$ cat config.mk
export PLATFORM = ihp-sg13g2
export DESIGN_NAME = apb_master_mc
export DESIGN_NICKNAME = d
export VERILOG_FILES = /design/src/rtl/apb_pkg.sv /design/src/rtl/apb_addr_decode.sv /design/src/rtl/apb_master_mc.sv
export SDC_FILE = /design/constraint.sdc
export NUM_CORES = 1
export LEC_CHECK = 0
export BUFFER_PORTS_ARGS = -buffer_cell sg13g2_buf_1
export CAP_MARGIN = 20
export CORE_MARGIN = 30
export CORE_UTILIZATION = 48
export CTS_CLUSTER_SIZE = 5
export DETAILED_ROUTE_END_ITERATION = 8
export PLACE_DENSITY = 0.78
export SKIP_LAST_GASP = 1
export SLEW_MARGIN = 20
export SYNTH_ARGS = -nofsm -noshare
export SYNTH_HDL_FRONTEND = slang
export SYNTH_SLANG_ARGS = --single-unit
$ cat constraint.sdc
create_clock -name PCLK -period 1.09 [get_ports PCLK]
set_input_delay 0.218 -clock PCLK [delete_from_list [all_inputs] [get_ports PCLK]]
set_output_delay 0.218 -clock PCLK [all_outputs]
set_load 0.02 [all_outputs]
$ cat src/rtl/apb_pkg.sv
// Shared types and defaults for the multi-slave APB4 master bridge.
// Build option: APB_TIMEOUT_EN (consumed by apb_master_mc).
package apb_pkg;

  typedef enum logic [1:0] {
    IDLE   = 2'd0,
    SETUP  = 2'd1,
    ACCESS = 2'd2
  } apb_state_t;

  localparam int DEF_ADDR_W      = 8;
  localparam int DEF_DATA_W      = 8;
  localparam int DEF_NUM_SLAVES  = 3;
  localparam int DEF_REGION_BITS = 6;
  localparam int DEF_TIMEOUT     = 16;

  function automatic int strb_w(input int data_w);
    return data_w / 8;
  endfunction

  // Slave index width; kept at least 1 so a single-slave build still has a bit.
  function automatic int sel_w(input int num_slaves);
    return (num_slaves > 1) ? $clog2(num_slaves) : 1;
  endfunction

endpackage

$ cat src/rtl/apb_addr_decode.sv
// Combinational region decoder: slave index, one-hot select and decode error
// from a byte address split into 2**REGION_BITS sized windows.
module apb_addr_decode
  import apb_pkg::*;
#(
  parameter int ADDR_W      = DEF_ADDR_W,
  parameter int NUM_SLAVES  = DEF_NUM_SLAVES,
  parameter int REGION_BITS = DEF_REGION_BITS,
  parameter int SEL_W       = sel_w(DEF_NUM_SLAVES)
) (
  input  logic [ADDR_W-1:0]     i_addr,
  output logic [SEL_W-1:0]      o_idx,
  output logic [NUM_SLAVES-1:0] o_sel,
  output logic                  o_dec_err
);

  logic [ADDR_W-1:0] w_region;

  assign w_region  = i_addr >> REGION_BITS;
  assign o_dec_err = (w_region >= ADDR_W'(NUM_SLAVES));
  assign o_idx     = w_region[SEL_W-1:0];

  always_comb begin
    o_sel = '0;
    for (int i = 0; i < NUM_SLAVES; i++) begin
      o_sel[i] = !o_dec_err && (w_region == ADDR_W'(i));
    end
  end

endmodule

$ cat src/rtl/apb_master_mc.sv
// Multi-slave APB4 master bridge: one command at a time, SETUP/ACCESS with
// wait states, byte strobes and error capture. Option: APB_TIMEOUT_EN.
module apb_master_mc
  import apb_pkg::*;
#(
  parameter int ADDR_W      = DEF_ADDR_W,
  parameter int DATA_W      = DEF_DATA_W,
  parameter int NUM_SLAVES  = DEF_NUM_SLAVES,
  parameter int REGION_BITS = DEF_REGION_BITS,
  parameter int TIMEOUT     = DEF_TIMEOUT
) (
  input  logic                         PCLK,
  input  logic                         PRESET,
  input  logic                         req_valid,
  output logic                         req_ready,
  input  logic                         req_write,
  input  logic [ADDR_W-1:0]            req_addr,
  input  logic [DATA_W-1:0]            req_wdata,
  input  logic [DATA_W/8-1:0]          req_strb,
  output logic                         rsp_valid,
  output logic [DATA_W-1:0]            rsp_rdata,
  output logic                         rsp_err,
  output logic [ADDR_W-1:0]            PADDR,
  output logic [NUM_SLAVES-1:0]        PSEL,
  output logic                         PENABLE,
  output logic                         PWRITE,
  output logic [DATA_W-1:0]            PWDATA,
  output logic [DATA_W/8-1:0]          PSTRB,
  input  logic [NUM_SLAVES*DATA_W-1:0] PRDATA,
  input  logic [NUM_SLAVES-1:0]        PREADY,
  input  logic [NUM_SLAVES-1:0]        PSLVERR,
  output apb_state_t                   o_dbg_state
);

  localparam int STRB_W = strb_w(DATA_W);
  localparam int SEL_W  = sel_w(NUM_SLAVES);

  apb_state_t              r_state, w_state_nxt;
  logic [SEL_W-1:0]        r_idx, w_idx;
  logic [NUM_SLAVES-1:0]   w_sel, r_psel;
  logic                    w_dec_err, w_accept, w_ready, w_slverr, w_timeout;
  logic [DATA_W-1:0]       w_slice;
  logic [ADDR_W-1:0]       r_paddr;
  logic                    r_penable, r_pwrite;
  logic [DATA_W-1:0]       r_pwdata, r_rsp_rdata;
  logic [STRB_W-1:0]       r_pstrb;
  logic                    r_rsp_valid, r_rsp_err;

  apb_addr_decode #(
    .ADDR_W      (ADDR_W),
    .NUM_SLAVES  (NUM_SLAVES),
    .REGION_BITS (REGION_BITS),
    .SEL_W       (SEL_W)
  ) u_decode (
    .i_addr    (req_addr),
    .o_idx     (w_idx),
    .o_sel     (w_sel),
    .o_dec_err (w_dec_err)
  );

  // Command handshake: a command transfers on the edge where req_valid and
  // req_ready are both high; ready is only offered in IDLE and never in reset.
  assign req_ready = (r_state == IDLE) && !PRESET;
  assign w_accept  = req_valid && req_ready;
  // Masking with the live select ignores ready/error from unselected slaves.
  assign w_ready   = |(PREADY & r_psel);
  assign w_slverr  = |(PSLVERR & r_psel);
  assign w_slice   = PRDATA[r_idx*DATA_W +: DATA_W];

`ifdef APB_TIMEOUT_EN
  localparam int CNT_W = $clog2(TIMEOUT + 1);
  logic [CNT_W-1:0] r_to_cnt;

  // Fires on the TIMEOUT-th stalled ACCESS cycle; a same-cycle PREADY wins.
  assign w_timeout = (r_state == ACCESS) && !w_ready && (r_to_cnt == CNT_W'(TIMEOUT - 1));

  always_ff @(posedge PCLK) begin
    if (PRESET || r_state != ACCESS) begin
      r_to_cnt <= '0;
    end else if (!w_ready && !w_timeout) begin
      r_to_cnt <= r_to_cnt + 1'b1;
    end
  end
`else
  assign w_timeout = 1'b0;
`endif

  always_comb begin
    w_state_nxt = r_state;
    case (r_state)
      IDLE:    if (w_accept && !w_dec_err) w_state_nxt = SETUP;
      SETUP:   w_state_nxt = ACCESS;
      ACCESS:  if (w_ready || w_timeout) w_state_nxt = IDLE;
      default: w_state_nxt = IDLE;
    endcase
  end

  always_ff @(posedge PCLK) begin
    if (PRESET) r_state <= IDLE;
    else        r_state <= w_state_nxt;
  end

  always_ff @(posedge PCLK) begin
    if (PRESET) begin
      r_psel      <= '0;
      r_penable   <= 1'b0;
      r_pwrite    <= 1'b0;
      r_paddr     <= '0;
      r_pwdata    <= '0;
      r_pstrb     <= '0;
      r_idx       <= '0;
      r_rsp_valid <= 1'b0;
      r_rsp_err   <= 1'b0;
      r_rsp_rdata <= '0;
    end else begin
      r_rsp_valid <= 1'b0;
      r_rsp_err   <= 1'b0;
      r_rsp_rdata <= '0;
      case (r_state)
        IDLE: begin
          if (w_accept && w_dec_err) begin
            r_rsp_valid <= 1'b1;
            r_rsp_err   <= 1'b1;
          end else if (w_accept) begin
            r_psel   <= w_sel;
            r_paddr  <= req_addr;
            r_pwrite <= req_write;
            r_pwdata <= req_wdata;
            r_pstrb  <= req_write ? req_strb : '0;
            r_idx    <= w_idx;
          end
        end
        SETUP: r_penable <= 1'b1;
        ACCESS: begin
          if (w_ready || w_timeout) begin
            r_psel      <= '0;
            r_penable   <= 1'b0;
            r_rsp_valid <= 1'b1;
            r_rsp_err   <= w_ready ? w_slverr : 1'b1;
            r_rsp_rdata <= (w_ready && !r_pwrite && !w_slverr) ? w_slice : '0;
          end
        end
        default: ;
      endcase
    end
  end

  assign PSEL        = r_psel;
  assign PENABLE     = r_penable;
  assign PWRITE      = r_pwrite;
  assign PADDR       = r_paddr;
  assign PWDATA      = r_pwdata;
  assign PSTRB       = r_pstrb;
  assign rsp_valid   = r_rsp_valid;
  assign rsp_err     = r_rsp_err;
  assign rsp_rdata   = r_rsp_rdata;
  assign o_dbg_state = r_state;

endmodule

$ cat ihp-sg13g2_excerpts/config.mk
# Excerpt of ihp-sg13g2/config.mk
# The design's config.mk overrides what is set with ?=.
export DONT_USE_CELLS += \
sg13g2_lgcp_1 \
sg13g2_sighold \
sg13g2_slgcp_1 \
sg13g2_dfrbp_2
export IO_PLACER_V ?= Metal2
export IO_PLACER_H ?= Metal3
export MIN_ROUTING_LAYER    ?= Metal2
export MAX_ROUTING_LAYER    ?= Metal5
$ cat ihp-sg13g2_excerpts/tech.lef
# Excerpt of ihp-sg13g2/lef/sg13g2_tech.lef
LAYER Metal1
  TYPE ROUTING ;
  DIRECTION HORIZONTAL ;
  PITCH 0.42 ;
  WIDTH 0.16 ;
END Metal1
LAYER Metal2
  TYPE ROUTING ;
  DIRECTION VERTICAL ;
  PITCH 0.48 ;
  WIDTH 0.20 ;
END Metal2
LAYER Metal3
  TYPE ROUTING ;
  DIRECTION HORIZONTAL ;
  PITCH 0.42 ;
  WIDTH 0.20 ;
END Metal3
LAYER Metal4
  TYPE ROUTING ;
  DIRECTION VERTICAL ;
  PITCH 0.48 ;
  WIDTH 0.20 ;
END Metal4
LAYER Metal5
  TYPE ROUTING ;
  DIRECTION HORIZONTAL ;
  PITCH 0.42 ;
  WIDTH 0.20 ;
END Metal5
# Excerpt of ihp-sg13g2/lef/sg13g2_stdcell.lef
SITE CoreSite
  CLASS CORE ;
  SIZE 0.48 BY 3.78 ;
END CoreSite
$ cat ihp-sg13g2_excerpts/setRC.tcl
# Excerpt of ihp-sg13g2/setRC.tcl
# Resistance in kohm and capacitance in pF, per um of wire. Final timing uses extracted values instead.
set_layer_rc -layer Metal2 -resistance 2.53519E-03 -capacitance 1.69121E-04
set_layer_rc -layer Metal3 -resistance 1.54329E-03 -capacitance 1.82832E-04
set_layer_rc -layer Metal4 -resistance 6.31424E-04 -capacitance 1.66454E-04
set_layer_rc -layer Metal5 -resistance 6.84051E-04 -capacitance 8.57431E-05
set_wire_rc -signal -resistance 2.07259E-03 -capacitance 1.73072E-04
set_wire_rc -clock -resistance 2.48603E-03 -capacitance 1.44812E-04
$ cat ihp-sg13g2_excerpts/cells.lib
/* Excerpt of the cell library that the flow read, with its values unchanged. It holds, for a
   selection of cell families, the type with the most total area after synthesis. Some cells of the
   worst setup path after layout are included. Some of that path's arcs have their delay table, with
   only the index points near the path's slews and loads. Further tables are examples, with their
   first few index points only. Everything else is left out. */
/* ihp-sg13g2/lib/sg13g2_stdcell_typ_1p20V_25C.lib */
library (sg13g2_stdcell_typ_1p20V_25C) {
  delay_model : table_lookup;
  capacitive_load_unit (1,pf);
  leakage_power_unit : "1pW";
  time_unit : "1ns";
  voltage_unit : "1V";
  input_threshold_pct_fall : 50;
  input_threshold_pct_rise : 50;
  nom_temperature : 25;
  nom_voltage : 1.2;
  output_threshold_pct_fall : 50;
  output_threshold_pct_rise : 50;
  slew_lower_threshold_pct_fall : 20;
  slew_lower_threshold_pct_rise : 20;
  slew_upper_threshold_pct_fall : 80;
  slew_upper_threshold_pct_rise : 80;
  operating_conditions (sg13g2_stdcell_typ_1p20V_25C) {
    process : 1;
    temperature : 25;
    voltage : 1.2;
  }
  lu_table_template (TIMING_DELAY_7x7ds1) {
    variable_1 : input_net_transition;
    variable_2 : total_output_net_capacitance;
  }
  power_lut_template (passive_POWER_7x1ds1) {
    variable_1 : input_transition_time;
  }
  cell (sg13g2_a21oi_2) {
    area : 14.5152;
    cell_leakage_power : 228.946;
    pin (Y) {
      direction : "output";
      function : "!((A1*A2)+B1)";
    }
    pin (A1) {
      direction : "input";
      capacitance : 0.00581304;
      rise_capacitance : 0.00575811;
      fall_capacitance : 0.00586796;
    }
    pin (A2) {
      direction : "input";
      capacitance : 0.00608028;
      rise_capacitance : 0.00617136;
      fall_capacitance : 0.0059892;
    }
    pin (B1) {
      direction : "input";
      capacitance : 0.00564011;
      rise_capacitance : 0.00578165;
      fall_capacitance : 0.00549856;
    }
  }
  cell (sg13g2_buf_2) {
    area : 9.072;
    pin (X) {
      direction : "output";
      function : "A";
      timing () {
        related_pin : "A";
        timing_sense : positive_unate;
        timing_type : combinational;
        cell_rise (TIMING_DELAY_7x7ds1) {
          index_1 ("0.0966, 0.174, 0.3294");
          index_2 ("0.001, 0.0468");
          values ( \
            "0.0935084, 0.164723", \
            "0.117733, 0.190429", \
            "0.152792, 0.229717" \
          );
        }
        cell_fall (TIMING_DELAY_7x7ds1) {
          index_1 ("0.0186, 0.0966");
          index_2 ("0.001, 0.0468");
          values ( \
            "0.0610477, 0.122568", \
            "0.0973287, 0.160149" \
          );
        }
      }
    }
    pin (A) {
      direction : "input";
      capacitance : 0.00261926;
      rise_capacitance : 0.002663;
      fall_capacitance : 0.00257552;
    }
  }
  cell (sg13g2_dfrbpq_1) {
    area : 48.9888;
    cell_leakage_power : 510.516;
    pin (Q) {
      direction : "output";
      function : "IQ";
    }
    pin (CLK) {
      direction : "input";
      capacitance : 0.00276968;
      rise_capacitance : 0.00296935;
      fall_capacitance : 0.00253673;
      internal_power () {
        rise_power (passive_POWER_7x1ds1) {
          index_1 ("0.0186, 0.0966");
          values ( \
            "0.0110468, 0.0106605" \
          );
        }
      }
    }
    pin (D) {
      direction : "input";
      capacitance : 0.00141962;
      rise_capacitance : 0.00140953;
      fall_capacitance : 0.00142972;
    }
    pin (RESET_B) {
      direction : "input";
      capacitance : 0.00508666;
      rise_capacitance : 0.00509659;
      fall_capacitance : 0.00507838;
    }
    ff (IQ,IQN) {
      clear : "RESET_B'";
      clocked_on : "CLK";
      next_state : "D";
    }
  }
  cell (sg13g2_dfrbpq_2) {
    area : 50.8032;
    pin (Q) {
      direction : "output";
      function : "IQ";
      timing () {
        related_pin : "CLK";
        timing_sense : non_unate;
        timing_type : rising_edge;
        cell_fall (TIMING_DELAY_7x7ds1) {
          index_1 ("0.0186, 0.0966, 0.174");
          index_2 ("0.001, 0.0468");
          values ( \
            "0.166796, 0.229169", \
            "0.204373, 0.266674", \
            "0.229688, 0.291984" \
          );
        }
      }
    }
    pin (CLK) {
      direction : "input";
      capacitance : 0.00277906;
      rise_capacitance : 0.00297907;
      fall_capacitance : 0.00254571;
    }
    pin (D) {
      direction : "input";
      capacitance : 0.00142328;
      rise_capacitance : 0.00141333;
      fall_capacitance : 0.00143324;
    }
    pin (RESET_B) {
      direction : "input";
      capacitance : 0.00513072;
      rise_capacitance : 0.00514108;
      fall_capacitance : 0.00512209;
    }
    ff (IQ,IQN) {
      clear : "RESET_B'";
      clocked_on : "CLK";
      next_state : "D";
    }
  }
  cell (sg13g2_mux2_1) {
    area : 18.144;
    cell_leakage_power : 246.339;
    pin (X) {
      direction : "output";
      function : "(!S*A0)+(S*A1)";
    }
    pin (A0) {
      direction : "input";
      capacitance : 0.00278055;
      rise_capacitance : 0.00282301;
      fall_capacitance : 0.00273808;
    }
    pin (A1) {
      direction : "input";
      capacitance : 0.00288461;
      rise_capacitance : 0.0029269;
      fall_capacitance : 0.00284232;
    }
    pin (S) {
      direction : "input";
      capacitance : 0.00505031;
      rise_capacitance : 0.00509659;
      fall_capacitance : 0.00500403;
    }
  }
  cell (sg13g2_nand2_1) {
    area : 7.2576;
    cell_leakage_power : 81.2456;
    pin (Y) {
      direction : "output";
      function : "!(A*B)";
    }
    pin (A) {
      direction : "input";
      capacitance : 0.00288593;
      rise_capacitance : 0.00292764;
      fall_capacitance : 0.00284422;
    }
    pin (B) {
      direction : "input";
      capacitance : 0.00297812;
      rise_capacitance : 0.00309603;
      fall_capacitance : 0.0028602;
    }
  }
  cell (sg13g2_nor3_1) {
    area : 9.072;
    pin (Y) {
      direction : "output";
      function : "!(A+B+C)";
      timing () {
        related_pin : "A";
        timing_sense : negative_unate;
        timing_type : combinational;
        cell_rise (TIMING_DELAY_7x7ds1) {
          index_1 ("0.0186, 0.0966");
          index_2 ("0.001, 0.0234, 0.039");
          values ( \
            "0.0767666, 0.275602, 0.412142", \
            "0.10234, 0.302984, 0.439952" \
          );
        }
      }
    }
    pin (A) {
      direction : "input";
      capacitance : 0.00301098;
      rise_capacitance : 0.00297013;
      fall_capacitance : 0.00305182;
    }
    pin (B) {
      direction : "input";
      capacitance : 0.00302226;
      rise_capacitance : 0.00301265;
      fall_capacitance : 0.00303188;
    }
    pin (C) {
      direction : "input";
      capacitance : 0.00289876;
      rise_capacitance : 0.00297618;
      fall_capacitance : 0.00282134;
    }
  }
}
# Word-level counts from Yosys, hierarchy flattened
# Index checks and enable logic that the tools add are counted.
# W data, S select, Z words.
[classes]
n_lt_le_gt_ge = 1
n_eq_ne = 8
n_shift = 1
mux = 15
n_bitwise = 6
n_reduce_logical = 24
[ops]
columns = ["cell", "count"]
rows = [
  ["$shiftx A24 B6 Y8", 1],
  ["$logic_and A1 B1 Y1", 9],
  ["$mux W3", 3],
  ["$logic_not A8 Y1", 1],
  ["$and A3 B3 Y3", 2],
  ["$ne A2 B2 Y1 const B", 3],
  ["$pmux W1 S2", 3],
  ["$pmux W2 S3", 1],
  ["$pmux W3 S2", 1],
  ["$reduce_or A3 Y1", 2],
  ["$mux W1", 5],
  ["$eq A2 B1 Y1 const B", 2],
  ["$eq A2 B2 Y1 const B", 2],
  ["$logic_not A1 Y1", 4],
  ["$mux W2", 2],
  ["$not A1 Y1", 4],
  ["$reduce_and A2 Y1", 2],
  ["$reduce_and A4 Y1", 1],
  ["$reduce_bool A2 Y1", 2],
  ["$reduce_or A4 Y1", 1],
  ["$reduce_and A3 Y1", 1],
  ["$ge A2 B2 Y1 const B", 1],
  ["$logic_not A2 Y1", 1],
  ["$ne A2 B1 Y1 const B", 1],
]
[word_totals]
regBits = 36
elab_cells = 66

# Depth between registers and ports, before layout
[depth]
ltp_word = 6
depth_mapped = 8
ltp_nobuf = 5

# By module
# From an unflattened synthesis, not the netlist that was laid out.
[hier_totals]
hier_cells = 186
hier_area_um2 = 3312.7
[modules_own_cells]
columns = ["module", "n_inst", "cells_per_inst", "area_each_um2", "seq_area_each_um2"]
rows = [
  ["apb_master_mc", 1, 180, 3263.7, 1763.6],
  ["apb_addr_decode", 1, 6, 49.0, 0.0],
]

# Least setup slack after synthesis
# OpenSTA, ideal clock, no wires.
[synth_timing]
path_type = "register to register"
start = "register r_state[0], in the netlist o_dbg_state[0]"
end = "register r_rsp_rdata[6], in the netlist rsp_rdata[6]"
t_arrival_ns = 0.891
t_required_ns = 0.969
setup_slack_ns = 0.078
path_stages_with_launch = 7
synth_period_minus_slack_ns = 1.012
path_cell_list = "dfrbpq_1 -> buf_8 -> nand2b_2 -> a21o_1 -> or4_1 -> buf_4 -> nor2_2"
[synth_via]
elab_chain_cells = 3
[synth_lines]
columns = ["item", "line_no", "source"]
rows = [
  ["from (decl)", "apb_master_mc.sv:38", "apb_state_t r_state, w_state_nxt;"],
  ["from (signal assigned)", "apb_master_mc.sv:100", "else r_state <= w_state_nxt;"],
  ["$eq A2 B2 Y1", "apb_master_mc.sv:119", "case (r_state)"],
  ["$not A1 Y1 (no line)", "--", ""],
  ["$reduce_or A4 Y1 (no line)", "--", ""],
  ["to (signal assigned)", "apb_master_mc.sv:140", "r_rsp_rdata <= (w_ready && !r_pwrite && !w_slverr) ? w_slice : '0;"],
  ["to (decl)", "apb_master_mc.sv:45", "logic [DATA_W-1:0] r_pwdata, r_rsp_rdata;"],
]
# No other way between the ends.
# A chain may end at the register's enable or synchronous reset.

# Worst setup path in the final report
[layout_timing]
start = "register r_state[0], in the netlist o_dbg_state[0]"
end = "output port req_ready"
[layout_via]
elab_chain_cells = 2
[layout_lines]
columns = ["item", "line_no", "source"]
rows = [
  ["$logic_not A2 Y1", "apb_master_mc.sv:63", "assign req_ready = (r_state == IDLE) && !PRESET;"],
  ["$logic_and A1 B1 Y1", "apb_master_mc.sv:63", ""],
  ["to (decl)", "apb_master_mc.sv:15", "output logic req_ready,"],
]
# No other way between the ends.

# Use of the excerpt's cells after synthesis
[synth_cells_by_type]
columns = ["lib_cell", "count", "area_um2"]
rows = [
  ["dfrbpq_1", 34, 1665.6],
  ["nand2_1", 27, 196.0],
  ["mux2_1", 8, 145.2],
  ["a21oi_2", 9, 130.6],
  ["nor3_1", 5, 45.4],
  ["buf_2", 1, 9.1],
  ["other types (23)", 76, 890.5],
  ["total", 160, 3082.3],
]

# Slew, load and delay along the final worst setup path
# Loads are pin plus wire capacitance. Wire resistance can move a delay away from a plain table lookup.
[layout_launch]
path_type = "register to output"
launch_clock_arrival_ns = 0.2195
[layout_arcs]
columns = ["lib_cell", "pins", "edges", "input_wire_delay_ns", "input_slew_ns", "output_load_pF", "cell_delay_ns"]
rows = [
  ["dfrbpq_2", "CLK to Q", "rise to fall", 0.0000, 0.0393, 0.0346, 0.2219],
  ["buf_2", "A to X", "fall to fall", 0.0007, 0.0657, 0.0238, 0.1138],
  ["nor3_1", "A to Y", "fall to rise", 0.0001, 0.0490, 0.0042, 0.1157],
  ["buf_2", "A to X", "rise to rise", 0.0000, 0.1027, 0.0251, 0.1325],
]
[layout_path_end]
t_arrival_ns = 0.8049
t_required_ns = 0.8720
setup_slack_ns = 0.0671

==> flow_summary.ini <==
[run_status]
outcome = completed

[placed_design]
placed_cells = 288
globalplace.congestion = 0.553
post-place-ws_ns = 0.0360
portBuffers = 85
dp_hpwl_um = 6650

[synthesis]
yosys_warnings = 1
synth_ff_type = dfrbpq_1
yosysTopAreaCellShare_pct = 54.0
seq_area_frac_synth_pct = 54.0
netlist_area_um2 = 3080
synth_cell_types = 29
synthTopCellsByCount = dfrbpq_1 (34), nand2_1 (27), a21oi_1 (12)
yosysMostFrequentCell = dfrbpq_1
avgSynthCellArea_um2 = 19.3
synthTopCellsByArea = dfrbpq_1 (54%), nand2_1 (6.4%), mux2_1 (4.7%)
yosysTopAreaCell = dfrbpq_1
ys_seq_elements = 34
syn_inst = 160

[cts]
clk_latency_ns = 0.22
ctsHtreeMaxLevel = 3
cts.clk_slew.worst_paths_ns = 0.04
cts_tree = done
cts.sinks = 34
post-cts-setup-buffers = 0
clock_path_buffers = 2
cts-buffers-inserted = 9
cts_root_buf = buf_4

[die]
rows = 21
start_util_pct = 48.7
die_y_um = 140
core_area_um2 = 6330
die-area_um2 = 19600
io_pins = 86
die_x_um = 140
nWellTaps = 0

[sta]
slew_viol_final = 0
period_minus_slack_ns = 1.02
clock.fmax_ghz = 0.978
drv_fanout = 0
setup_viol = 0
worst_slew_margin_rel_pct = 85.5
tightest_slew_ns = 0.364
hold_viol = 0
skew_ns = 0.00399
setup_ws_ns = 0.0671
fin_crit_sh_pct = 93.8

[power]
peakVddDrop_mv = 4.63
power_leakage_nw = 155
power_density_nw_per_um2 = 644

[grt]
grt_pass1_vias = 1641
track_usage_pct = 5.45
antenna_found_initial = 0
grt_first_pass_wirelength_um = 11300
grt_overflow_total = 0
grt_max_degree = 9

[setup_path]
cp.arrival_ns = 0.80
path_class = flop to output pin
reg2reg_depth = 6
cp_max_fo = 8
cp-end-kind = output pin
start_kind = flop
required_ns = 0.87

[routing]
first_iter_violations = 61
drc_errors = 0
wl_um = 7710
vias = 1469
wl_per_cell_um = 25.5
ant_nets = 0
avgViaCountPerCell = 4.85
dr.pass1.iters = 4

[hold_path]
worstHoldPathCells = 3
hold_path.class = input port to flop

[flow_run]
maxCapViolations = 0

[layout]
syn2layout_area_growth_pct = 33.8
drive_above_1_share_pct = 15.8
stdcell_count = 303
antenna_cells = 0
utilization_pct = 65.2
finalNetCount = 350
-- per-layer routing --
metal   track usage, %  wire [um]  vias to the layer above
Metal5               0          0                        -
Metal3            8.62       3490                       21
Metal4               0         60                        0
Metal1               -          -                      827
Metal2            13.8       4170                      621
-- critical path: stages, from the launching register on --
cell	delay (ns)
dfrbpq_2	0.22
buf_2	0.11
nor3_1	0.12
buf_2	0.13
-- cell type report --
cell class                      instances  area (um^2)
Clock buffer                            9          131
Clock inverter                          6         32.7
Fill cell                             339         2200
Inverter                                5         56.2
Multi-Input combinational cell        111         1180
Sequential cell                        34         1670
Tie cell                               34          247
Timing Repair Buffer                  104          816
-- path summary, 6_finish.rpt --
path	from	endpoint	slack, ns
setup / recovery	o_dbg_state[0]	req_ready	0.07
hold / removal	req_addr[5]	PADDR[5]	0.16
setup reg to reg	o_dbg_state[1]	PWDATA[0]	0.09
hold reg to reg	PENABLE	PENABLE	0.30
-- power breakdown --
group	switching, W	total, W	internal [W]
registers	0.0000208	0.00176	0.00174
clock network	0.000292	0.000611	0.000318
logic	0.000164	0.000284	0.000120
-- cells by family (layout without fill, tap and decap cells) --
kind of cell / Yosys count / count (layout) / share of synthesized area, %
buf+inv: 14 / 124 / 7.59
compound gates: 35 / 35 / 12.9
mux: 8 / 8 / 4.71
other cells: 1 / 34 / 0.235
simple gates: 68 / 68 / 20.5
flops: 34 / 34 / 54.0
-- layout by cell type (no fill, tap or decap) --
cell type,n
inv_1,10
and2_1,1
or2_1,1
nand2b_1,3
dfrbpq_1,33
a21o_1,4
dfrbpq_2,1
nor2_2,8
inv_16,1
buf_4,12
nand2_1,27
buf_2,4
mux2_1,8
a22oi_1,10
nor4_1,4
nor2_1,3
buf_8,2
nand3_1,1
tiehi,34
nand2_2,9
nand2b_2,1
nand3b_1,1
nor3_2,1
buf_1,95
or3_1,1
a21oi_2,9
a21oi_1,12
nor3_1,5
or4_1,2
-- registers in the layout (all words and copies together) (netlist names) --
signal,cells
PWDATA,8
o_dbg_state,2
rsp_valid,1
rsp_rdata,8
PADDR,6
r_idx,2
PWRITE,1
PENABLE,1
PSTRB,1
rsp_err,1
PSEL,3
-- repair_timing --
action	CTS	global route
endpoints found under the setup margin	1	1
hold buffers	0	0
resized for setup	1	2
endpoints found under the hold margin	0	0
-- metrics by stage --
step / TNS [ns] / power [W] / hold WS (ns) / cell area (um^2)
final: 0 / 0.00266 / 0.160 / 4130
after global routing: -0.0288 / 0.00275 / 0.142 / 4130
after CTS: 0 / 0.00268 / 0.148 / 4120
after detailed placement: 0 / 0.00206 / 0.286 / 3960
after global placement: 0 / 0.00206 / 0.272 / 3960
after floorplan: 0 / 0.00196 / 0.317 / 3320
(Power assumes the default switching activity.)
